### src/rtl/slot_pkg.sv
// Shared types and constants for the three-reel slot sequencer.
package slot_pkg;

  localparam int unsigned NUM_REELS = 3;

  typedef enum logic [1:0] {
    IDLE   = 2'd0,
    SPIN   = 2'd1,
    JUDGE  = 2'd2,
    RESULT = 2'd3
  } slot_state_e;

endpackage

### src/rtl/slot_ctrl_edge_detect.sv
// Rising-edge detector: one-cycle pulse per 0->1 transition of each input bit.
module edge_detect #(
  parameter int WIDTH = 1
) (
  input  logic             clk,
  input  logic             i_rst_n,
  input  logic [WIDTH-1:0] i_level,
  output logic [WIDTH-1:0] o_rise
);

  logic [WIDTH-1:0] level_q;

  always_ff @(posedge clk or negedge i_rst_n) begin
    if (!i_rst_n) level_q <= '0;
    else          level_q <= i_level;
  end

  // History resets low, so a button already held at reset release counts as a press.
  assign o_rise = i_level & ~level_q;

endmodule

### src/rtl/slot_ctrl.sv
// Slot game sequencer: starts all reels, stops each on its own button after a
// minimum spin time, judges the digits and holds the result with a blinking lamp.
module slot_ctrl
  import slot_pkg::*;
#(
  parameter int MIN_TICKS  = 3,
  parameter int HOLD_TICKS = 5
) (
  input  logic                 clk,
  input  logic                 i_rst_n,
  input  logic                 i_tick,
  input  logic                 i_start,
  input  logic [NUM_REELS-1:0] i_stop,
  input  logic [3:0]           i_reel0,
  input  logic [3:0]           i_reel1,
  input  logic [3:0]           i_reel2,
  output logic [NUM_REELS-1:0] o_reel_run,
  output logic                 o_busy,
  output logic                 o_win,
  output logic                 o_lamp
);

  localparam int CNT_MAX = (MIN_TICKS > HOLD_TICKS) ? MIN_TICKS : HOLD_TICKS;
  localparam int CW      = $clog2(CNT_MAX + 1);
  localparam logic [CW-1:0] MIN_C  = CW'(MIN_TICKS);
  localparam logic [CW-1:0] HOLD_C = CW'(HOLD_TICKS);

  slot_state_e          state_q, state_d;
  logic [NUM_REELS-1:0] run_q, run_d;
  logic                 busy_q, busy_d;
  logic                 win_q, win_d;
  logic                 lamp_q, lamp_d;
  logic [CW-1:0]        cnt_q, cnt_d;

  logic [NUM_REELS:0]   rise;
  logic                 start_press;
  logic [NUM_REELS-1:0] stop_press;
  logic [NUM_REELS-1:0] run_left;
  logic                 reels_match;

  edge_detect #(.WIDTH(NUM_REELS + 1)) u_edge (
    .clk     (clk),
    .i_rst_n (i_rst_n),
    .i_level ({i_start, i_stop}),
    .o_rise  (rise)
  );

  assign start_press = rise[NUM_REELS];
  assign stop_press  = rise[NUM_REELS-1:0];
  assign reels_match = (i_reel0 == i_reel1) && (i_reel1 == i_reel2);

  always_ff @(posedge clk or negedge i_rst_n) begin
    if (!i_rst_n) begin
      state_q <= IDLE;
      run_q   <= '0;
      busy_q  <= 1'b0;
      win_q   <= 1'b0;
      lamp_q  <= 1'b0;
      cnt_q   <= '0;
    end else begin
      state_q <= state_d;
      run_q   <= run_d;
      busy_q  <= busy_d;
      win_q   <= win_d;
      lamp_q  <= lamp_d;
      cnt_q   <= cnt_d;
    end
  end

  always_comb begin
    state_d  = state_q;
    run_d    = run_q;
    busy_d   = busy_q;
    win_d    = win_q;
    lamp_d   = lamp_q;
    cnt_d    = cnt_q;
    run_left = run_q & ~stop_press;
    unique case (state_q)
      IDLE: begin
        if (start_press) begin
          state_d = SPIN;
          run_d   = '1;
          busy_d  = 1'b1;
          cnt_d   = '0;
        end
      end
      SPIN: begin
        if (i_tick && (cnt_q != MIN_C)) cnt_d = cnt_q + CW'(1);
        // Eligibility uses the pre-tick count, so a stop on the MIN-th tick cycle is ignored.
        if (cnt_q == MIN_C) begin
          run_d = run_left;
          if (run_left == '0) state_d = JUDGE;
        end
      end
      JUDGE: begin
        state_d = RESULT;
        busy_d  = 1'b0;
        win_d   = reels_match;
        lamp_d  = reels_match;
        cnt_d   = '0;
      end
      RESULT: begin
        if (start_press) begin
          state_d = SPIN;
          run_d   = '1;
          busy_d  = 1'b1;
          win_d   = 1'b0;
          lamp_d  = 1'b0;
          cnt_d   = '0;
        end else if (cnt_q == HOLD_C) begin
          state_d = IDLE;
          win_d   = 1'b0;
          lamp_d  = 1'b0;
        end else if (i_tick) begin
          cnt_d = cnt_q + CW'(1);
          if (win_q) lamp_d = ~lamp_q;
        end
      end
      default: state_d = IDLE;
    endcase
  end

  assign o_reel_run = run_q;
  assign o_busy     = busy_q;
  assign o_win      = win_q;
  assign o_lamp     = lamp_q;

endmodule

### config.mk
export PLATFORM = ihp-sg13g2
export DESIGN_NAME = slot_ctrl
export DESIGN_NICKNAME = d
export VERILOG_FILES = /design/src/rtl/slot_pkg.sv /design/src/rtl/slot_ctrl_edge_detect.sv /design/src/rtl/slot_ctrl.sv
export SDC_FILE = /design/constraint.sdc
export NUM_CORES = 1
export LEC_CHECK = 0
export ABC_AREA = 0
export BUFFER_PORTS_ARGS = -buffer_cell sg13g2_buf_2
export CAP_MARGIN = 20
export CORE_AREA = 18 18 81 84
export DETAILED_ROUTE_END_ITERATION = 6
export DIE_AREA = 0 0 99 102
export PLACE_DENSITY = 0.61
export SLEW_MARGIN = 20
export SYNTH_ARGS = -nofsm -noshare
export SYNTH_HDL_FRONTEND = slang
export SYNTH_SLANG_ARGS = --single-unit
### constraint.sdc
create_clock -name clk -period 0.95 [get_ports clk]
set_clock_uncertainty 0.15 [all_clocks]
set_input_delay 0.1425 -clock clk [delete_from_list [all_inputs] [get_ports clk]]
set_output_delay 0.1425 -clock clk [all_outputs]
set_load 0.02 [all_outputs]
==> summary.txt, run 1 <==
Synth
  • Cells taking the most area after synthesis: dfrbpq_1 49%, o21ai_1 7.8%, a21oi_1 5.4%
  • Yosys top cell by area: dfrbpq_1
  • Post-synth top area share: about half
  • Seq cells post-synth: 15
  • Syn nets: 111
  • Post-synthesis cell count: between 90 and 100
  • Yosys Warn Count: 1
  • Synth cell count leaders: 15 x dfrbpq_1, 13 x o21ai_1, 9 x a21oi_1, 9 x nand2_1, 8 x nand3_1
  • Predominant post-synthesis flop cell: dfrbpq_1
  • Average cell area after synthesis: 16.4 sq um
  • Seq/Total Area, Yosys: between 40% and 50%
  • Count leader, synth: dfrbpq_1
  • Cell area after synthesis: between 0.0015 and 0.002 sq mm
  • Cell variety after synth: 24

Layout
  • ANT cells: 0
  • Final Util: slightly above 50%
  • FILL cells: around 250
  • Non-Filler Instances: between 150 and 200
  • Layout net count: 174
  • Layout overhead on the synthesized area: 38.3%
  • Layout cell share with drive strength beyond 1: 35.1%

Timing
  • Final Slew Violations: 0
  • Peak Freq: slightly above 1000 MHz
  • RSZ-0062 raised after global routing: true
  • Worst hold slack: roughly 0.036 ns
  • Fin. Hold Viols: 0
  • Final WS setup: -0.0198 ns
  • Pins over their fanout limit: 0
  • Count of final setup violators: 2
  • Least-Margin Pin Slew: ~0.16 ns
  • Period minus WS final: 0.970 ns
  • Max_slew headroom: between 90 and 100%
  • Setup TNS: -0.0258 ns
  • Tcrit/Tclk final: 102%

CTS
  • Reg clk slew, reported paths: about 0.05 ns
  • CTS buffer count: 5
  • CTS tree: built
  • Clk buf depth: 2
  • Worst skew pair latency: 0.18 ns
  • H-Tree Depth: 2
  • Root Driver: buf_2
  • Clock tree sinks: 15

Worst hold path
  • HP Class: input port to async pin

Global route
  • Vias in the first global route: roughly 870
  • Total track usage: 4.79%
  • Largest net degree at the start of global routing: 9
  • Total congestion overflow: 0
  • Initial antenna violation count: 0
  • First-pass GRT wire length: 5.16 mm

Floorplanning
  • Tapcells: 0
  • Rows: 17
  • Starting density of the core: between 30% and 40%
  • Total Die Area: a little over 0.01 sq mm
  • Die Y-Extent: approximately 100 um
  • IO Pins: 25
  • Core Area: 0.00401 sq mm
  • Die W: slightly below 100 um

Power and ir drop
  • Overall power: 2.26 mW
  • Max VDD drop: between 10000 and 15000 uV
  • Pleak: between 100 and 150 nW
  • Pwr Density: around 1100 mW/mm^2

Place
  • Cell Count Post-Placement: about 140
  • DP HPWL: about 2.4 mm
  • Port bufs: 24
  • Placer Congestion: between 0.5 and 0.6

Worst setup path
  • Crit path max-delay family: flip-flops
  • Reg-to-reg setup timing slack: -0.02 ns
  • CP max stage delay: roughly 0.24 ns
  • Worst path required time: 0.86 ns
  • Critical path buffers and inverters: 1
  • Slowest cell on crit path: dfrbpq_2
  • Worst setup path class: flop to flop
  • Worst Setup Start Kind: flop
  • R2r worst-path depth: 5
  • CP endpoint kind: flop
  • Critical path arrival: around 0.9 ns
  • Worst path depth: 5
  • CP Max Fanout: 4
  • Crit-path cells: buf_2, nand3_1, a21oi_1, nor2_1, a22oi_1

Run status
  • Outcome: finished, violations left
  • Failing checks: negative setup slack

Route
  • Antenna-violating nets left: 0
  • Post-DR wirelength/cell: approximately 21 um
  • Vias per cell: 5.47
  • Routed WL: ~3.2 mm
  • DRT Pass-1 Iters: 4
  • Remaining DRCs: 0
  • DRT iter0 DRCs: 29
  • Via Count: 843

Job
  • Max Cap Viol: 0
-- area by class of cell --
class | instances | area, sq um | share of cell area [%]
Sequential cell | 15 | 744 | 35.7
Timing Repair Buffer | 58 | 543 | 26.0
Clock buffer | 5 | 45.4 | 2.18
Clock inverter | 1 | 5.44 | 0.261
Inverter | 3 | 29.0 | 1.39
Multi-Input combinational cell | 72 | 719 | 34.5
-- report_power, final --
part	internal (mW)	switching [mW]
combinational	0.399	0.393
sequential	1.11	0.107
clock	0.107	0.140
total	1.62	0.639
-- state kept, by name, indices dropped and copies added (netlist names) --
signal,cells
u_edge.level_q,4
cnt_q,3
o_reel_run,3
state_q,2
o_busy,1
o_lamp,1
o_win,1
-- metal layers --
layer / wire, um / GRT usage [%] / up-vias / part of all wire, %
Metal3: 1350 / 7.10 / 17 / 42
Metal4: 100 / 0 / 0 / 3.1
Metal1: - / - / 465 / -
Metal2: 1750 / 12.6 / 361 / 55
Metal5: 0 / 0 / - / 0
-- logic make-up after synthesis --
group	after synthesis	synth area share, %
AOI/OAI and AO/OA	29	18.6
and+or+nand+nor	42	26.0
DFF	15	48.7
muxes	1	1.20
buffers and inverters	5	5.42
-- cells in the final DEF (no fill, tap or decap), types with 2 or more instances in the layout --
cell type      count
nand3b_1           2
dfrbpq_2           5
buf_2             35
and2_1             2
dlygate4sd3_1      4
dfrbpq_1          10
nand2_1            5
nor2_1             4
inv_1              3
buf_4              2
buf_1             21
or3_1              3
a22oi_1            5
nand2_2            4
nor2b_2            2
nand3_1            8
o21ai_1           13
nand2b_1           7
a21oi_1            8
-- repair_timing --
action                                  in CTS  in global routing
resized for setup                            7                 12
hold buffers                                 4                  0
endpoints found under the setup margin      10                 10
setup buffers                                3                  3
endpoints found under the hold margin        4                  0
pin swaps                                    4                 14
-- path summary, 6_finish.rpt --
check                            from            end
hold reg to reg                o_lamp         o_lamp
setup / recovery           state_q[0]         o_lamp
hold / removal                i_rst_n       cnt_q[0]
setup reg to reg           state_q[0]         o_lamp
min in group clk           i_reel2[2]         o_lamp
max in group asynchronous     i_rst_n  o_reel_run[0]
-- stage by stage --
stage                     setup slack, ns  instance area (sq um)
final                             -0.0198                   2080
after global routing              -0.0591                   2080
after CTS                        0.000364                   2010
after detailed placement          -0.0516                   1860
after global placement            -0.0639                   1860
after floorplan                   0.00913                   1510
-- worst register-to-register path: stages (launching register included) --
cell,delay [ns]
dfrbpq_2,0.24
buf_2,0.10
nand3_1,0.14
a21oi_1,0.10
nor2_1,0.05
a22oi_1,0.07
(Power assumes the default switching activity.)
==> inputs of run 2 (changes only) <==
clock period = 0.8 ns   (was 0.95 ns; I/O delays follow)
==> run 2 against run 1 <==
Net effect: die area stayed put; maximum frequency is 2.5% lower; combinational power increased by 45%; worst hold slack better by 0.0051 ns; via count increased by 5.5%; sequential cell count stayed put; global-route usage grew 0.57 points; clock-buffer cell count up 1; largest power group unchanged; sequential power increased by 21%; the flow still finishes with violations (negative setup slack); utilization grew 4.9 points; register-to-register slack lost 0.17 ns; non-clock buffer count is 9 higher.
==> summary.txt, run 2 (synthesis results as in run 1) <==
Run status
  • Outcome: finished, violations left
  • Failing checks: negative setup slack

Route
  • Metal3 wire length: 1.43 mm (+5.5%)
  • Routed WL: 3.46 mm (+8.3%)
  • Via Count: 889 (+5.5%)
  • DRT Pass-1 Iters: 4 (unchanged)
  • Metal2 Wirelength: 1.96 mm (+12%)
  • Routed wl Metal4: 75 um (-25%)
  • DRT iter0 DRCs: 90 (+210%)
  • Antenna-violating nets left: 0 (unchanged)
  • Post-DR wirelength/cell: 21.1 um (+1.7%)
  • Remaining DRCs: 0 (unchanged)
  • Vias per cell: 5.42 (-0.97%)

Global route
  • Initial antenna violation count: 0 (unchanged)
  • Total track usage: 5.36% (+0.57 points)
  • First-pass GRT wire length: 5.92 mm (+15%)
  • Total congestion overflow: 0 (unchanged)
  • Largest net degree at the start of global routing: 9 (unchanged)
  • Vias in the first global route: 939 (+7.7%)

Place
  • Port bufs: 24 (unchanged)
  • DP HPWL: 2.62 mm (+8.8%)
  • Cell Count Post-Placement: 139 (+0.72%)
  • Place WS: -0.167 ns (-0.116 ns)
  • Placer Congestion: 0.557 (-0.20%)

CTS
  • H-Tree Depth: 2 (unchanged)
  • Worst skew pair latency: 0.18 ns (about the same)
  • Clock tree sinks: 15 (unchanged)
  • Root Driver: buf_2
  • Clk buf depth: 2 (unchanged)
  • CTS buffer count: 5 (unchanged)
  • CTS tree: built
  • Reg clk slew, reported paths: 0.06 ns (about the same)

Layout
  • Layout overhead on the synthesized area: 51.3%
  • Non-Filler Instances: 164 (+6.5%)
  • Largest register by flop count: u_edge.level_q
  • Commonest non-fill, non-tap cell in the layout: buf_1
  • ANT cells: 0 (unchanged)
  • Most frequent cells in the layout: 31 x buf_1, 30 x buf_2, 13 x o21ai_1
  • Max FFs per register: 4 (unchanged)
  • Final Util: 56.9% (+4.9 points)
  • Layout net count: 183 (+5.2%)
  • Layout cell share with drive strength beyond 1: 36.0% (+0.91 points)

Floorplanning
  • Rows: 17 (unchanged)
  • Die W: 99 um (unchanged)
  • Tapcells: 0 (unchanged)
  • Core Area: 0.00401 sq mm (unchanged)
  • Starting density of the core: 37.6% (unchanged)
  • IO Pins: 25 (unchanged)
  • Die Y-Extent: 102 um (unchanged)
  • Total Die Area: 0.0101 sq mm (unchanged)

Worst setup path
  • Crit-path cells: nor2b_2, buf_1, nand4_1, o21ai_1
  • Worst Setup Start Kind: flop
  • CP endpoint kind: flop
  • R2r worst-path depth: 4 (-1)
  • Reg-to-reg setup timing slack: -0.19 ns (-0.17 ns)
  • Reg2reg end: state_q[1]
  • Worst setup path class: flop to flop
  • CP max stage delay: 0.21 ns (-0.03 ns)
  • RR Startpoint: cnt_q[1]
  • Slowest cell on crit path: dfrbpq_2
  • Worst path required time: 0.70 ns (-0.16 ns)
  • Critical path arrival: 0.89 ns (about the same)
  • CP Max Fanout: 3 (-1)

Power and ir drop
  • Overall power: 2.95 mW (+31%)
  • Max VDD drop: 8420 uV (-27%)
  • Pleak: 124 nW (-5.7%)
  • Pwr Density: 1290 mW/mm^2 (+19%)

Timing
  • Peak Freq: 1010 MHz (-2.5%)
  • Count of final setup violators: 12 (+10)
  • Final Slew Violations: 0 (unchanged)
  • Tcrit/Tclk final: 124% (+22 points)
  • Max_slew headroom: 91.8% (-1.9 points)
  • Fin. Hold Viols: 0 (unchanged)
  • RSZ-0062 raised after global routing: true
  • Setup TNS: -1.67 ns (-1.65 ns)
  • Period minus WS final: 0.994 ns (+0.0246 ns)
  • Final WS setup: -0.194 ns (-0.175 ns)
  • Least-Margin Pin Slew: 0.204 ns (+0.0485 ns)
  • Pins over their fanout limit: 0 (unchanged)

Job
  • Max Cap Viol: 0 (unchanged)

Worst hold path
  • HP Class: input port to async pin
run 2: cell types whose count changed in the layout (fill, tap and decap cells not counted), moves of 2 or more:
cell,previous run,this run
buf_8,1,7
buf_2,35,30
dfrbpq_1,10,6
buf_4,2,0
nand2_2,4,1
dfrbpq_2,5,9
a21oi_1,8,5
nand2_1,5,8
buf_1,21,31
a21oi_2,1,4
run 2: report_power, final:
group	total, mW	switching (mW)	internal (mW)
registers	1.48	0.149	1.33
clock network	0.319	0.177	0.141
logic	1.15	0.496	0.651
total	2.95	0.822	2.13
run 2: per-layer routing:
layer	track usage [%]	part of all wire, %	vias to the layer above
Metal5	0	0	-
Metal3	7.80	41	12
Metal1	-	-	484
Metal2	14.3	57	393
Metal4	0	2.2	0
run 2: metrics by stage:
step	hold WS [ns]	area (sq um)
after floorplan	0.00223	1520
after global placement	0.0686	1890
after detailed placement	0.0692	1890
after CTS	0.0374	2140
after global routing	0.0224	2280
final	0.0411	2280
run 2: timing repair:
| action | CTS | global route |
|---|---|---|
| endpoints found under the setup margin | 14 | 16 |
| gates cloned | 0 | 0 |
| hold buffers | 4 | 0 |
| endpoints found under the hold margin | 4 | 0 |
| gates resized for setup | 14 | 10 |
| setup buffers | 7 | 8 |
| pin swaps | 11 | 11 |
run 2: worst max-delay path by stage:
stage,start,end,depth (start not counted)
after global placement,i_stop[2],state_q[0],6
after global routing,cnt_q[1],o_reel_run[1],4
after detailed placement,i_stop[2],state_q[0],6
after floorplan,cnt_q[0],cnt_q[1],5
final,cnt_q[1],state_q[1],4
after CTS,cnt_q[1],o_lamp,5
run 2: area by class of cell:
cell class                      count  area (sq um)
Inverter                            3          29.0
Fill cell                         234          1730
Clock buffer                        6          52.6
Timing Repair Buffer               67           720
Multi-Input combinational cell     72           722
Clock inverter                      1          5.44
Sequential cell                    15           751
run 2: worst max-delay path: cells and delay by family (launching register included):
kind | cells | cell delay, ns
buf+inv | 1 | 0.08
compound gates | 1 | 0.15
flops | 1 | 0.21
simple gates | 2 | 0.27
==> inputs of run 3 (changes only) <==
CORE_AREA = 24 24 87 90   (was 18 18 81 84)
DIE_AREA = 0 0 111 114   (was 0 0 99 102)
PLACE_DENSITY = 0.59   (was 0.61)
clock period = 1.3 ns   (was 0.8 ns; I/O delays follow)
==> run 3 against run 2 <==
Net effect: the flow now finishes without violations; global-route usage fell by 1.6 points; sequential cell count did not move; clock-buffer cell count fell by 1; via count fell by 17%; worst hold slack improved by 0.021 ns; clock power fell by 44%; critical path depth rose by 2; wire length fell by 9.8%; setup slack improved by 0.26 ns; non-clock buffer count fell by 35; first-iteration DRC count fell by 43%; sequential power fell by 40%; largest power group unchanged; highest routed layer unchanged.
==> summary.txt, run 3 (synthesis results as in run 1) <==
Timing
  • Count of final setup violators: 0 (-12)
  • Setup TNS: 0 ns (+1.67 ns)
  • Pins over their fanout limit: 0 (unchanged)
  • Fin. Hold Viols: 0 (unchanged)
  • Least-Margin Pin Slew: 0.221 ns (+0.0162 ns)
  • Max_slew headroom: 91.2% (-0.65 points)
  • Period minus WS final: 1.23 ns
  • Final Slew Violations: 0 (unchanged)
  • RSZ-0062 raised after global routing: false
  • Peak Freq: 812 MHz
  • Tcrit/Tclk final: approximately 95%

Layout
  • Largest register by flop count: u_edge.level_q
  • Layout overhead on the synthesized area: 20.7%
  • Commonest non-fill, non-tap cell in the layout: buf_2
  • Max FFs per register: 4 (unchanged)
  • Layout net count: 148 (-19%)
  • Final Util: 47.9% (-9.0 points)
  • ANT cells: 0 (unchanged)
  • Most frequent cells in the layout: 30 x buf_2, 15 x dfrbpq_1, 13 x o21ai_1
  • Layout cell share with drive strength beyond 1: 27.3% (-8.6 points)

Worst setup path
  • Worst Setup Start Kind: input port
  • CP Max Fanout: 5 (+2)
  • R2r worst-path depth: 4 (unchanged)
  • CP endpoint kind: flop
  • Worst path required time: 1.22 ns (+0.52 ns)
  • Critical path arrival: 1.15 ns (+0.26 ns)
  • Worst setup path class: input port to flop

Place
  • DP HPWL: 2.51 mm (-4.0%)
  • Placer Congestion: 0.462 (-17%)
  • Port bufs: 24 (unchanged)

Floorplanning
  • Rows: 16 (-1)
  • Tapcells: 0 (unchanged)
  • IO Pins: 25 (unchanged)
  • Starting density of the core: 39.6% (+2.0 points)
  • Die Y-Extent: 114 um (+12%)
  • Die W: 111 um (+12%)
  • Total Die Area: 0.0127 sq mm (+25%)
  • Core Area: 0.00380 sq mm (-5.2%)

Global route
  • First-pass GRT wire length: 4.93 mm (-17%)
  • Largest net degree at the start of global routing: 9 (unchanged)
  • Initial antenna violation count: 0 (unchanged)
  • Total track usage: 3.72% (-1.6 points)
  • Vias in the first global route: 819 (-13%)
  • Total congestion overflow: 0 (unchanged)

Worst hold path
  • HP Class: input port to flop
  • Hold Path Depth: 3

Power and ir drop
  • Max VDD drop: 5710 uV (-32%)
  • Pleak: 133 nW (+7.6%)
  • Pwr Density: 819 mW/mm^2 (-37%)

Route
  • Routed WL: 3.12 mm (-9.8%)
  • Post-DR wirelength/cell: 24.4 um (+16%)
  • Remaining DRCs: 0 (unchanged)
  • DRT Pass-1 Iters: 4 (unchanged)
  • Via Count: 738 (-17%)
  • Vias per cell: 5.77 (+6.4%)
  • Antenna-violating nets left: 0 (unchanged)
  • DRT iter0 DRCs: 51 (-43%)

Job
  • Max Cap Viol: 0 (unchanged)

CTS
  • H-Tree Depth: 2 (unchanged)
  • Worst skew pair latency: 0.18 ns (about the same)
  • CTS buffer count: 5 (unchanged)
  • Post_cts resized: 0 (-14)
  • Clock tree sinks: 15 (unchanged)
  • CTS tree: built
  • Post-CTS Setup Inserts: 0 (-7)
  • Clk buf depth: 2 (unchanged)
  • Reg clk slew, reported paths: 0.04 ns (-0.02 ns)
  • Hold buffers post-CTS: 4 (unchanged)
  • Root Driver: buf_2

Run status
  • Outcome: finished clean
-- run 3: final timing paths --
path / slack (ns) / from / end
max in group asynchronous: 0.67 / i_rst_n / o_reel_run[0]
max: 0.07 / i_start / cnt_q[1]
min: 0.06 / i_tick / cnt_q[0]
min in group asynchronous: 0.11 / i_rst_n / o_lamp
min reg2reg: 0.16 / o_busy / o_busy
max reg2reg: 0.20 / state_q[0] / cnt_q[1]
-- run 3: power breakdown --
group / internal (mW) / switching [mW] / total (mW)
registers: 0.801 / 0.0869 / 0.888
logic: 0.196 / 0.228 / 0.424
clock network: 0.0781 / 0.100 / 0.178
-- run 3: cell type report --
class                      instances  area (sq um)
clock buffer                       5          45.4
clock inverter                     1          5.44
fill                             232          1980
inverter                           3          29.0
multi-input combinational         72           691
sequential                        15           735
timing repair buffer              32           314
-- run 3: per-layer routing --
| layer | routed length (um) | track usage (%) | part of all wire [%] | vias to the layer above |
|---|---|---|---|---|
| Metal1 | - | - | - | 411 |
| Metal2 | 1830 | 9.76 | 59 | 325 |
| Metal3 | 1270 | 5.68 | 41 | 2 |
| Metal4 | 17 | 0 | 0.54 | 0 |
| Metal5 | 0 | 0 | 0 | - |
-- run 3: metrics by stage --
step	cells	hold slack, ns	cell area (sq um)	worst slack (ns)	total power, mW
final	128	0.0622	1820	0.0688	1.49
after global routing	128	0.0448	1820	0.0380	1.59
after CTS	128	0.0581	1820	0.0867	1.51
after detailed placement	118	0.140	1700	0.217	1.32
after global placement	118	0.141	1700	0.241	1.31
after floorplan	92	0.0772	1510	0.349	1.18
-- run 3: worst max-delay path, stage by stage --
cell,delay [ns]
dlygate4sd3_1,0.36
buf_2,0.09
nor2b_2,0.11
nor3_1,0.19
nand2b_1,0.12
mux2_1,0.08
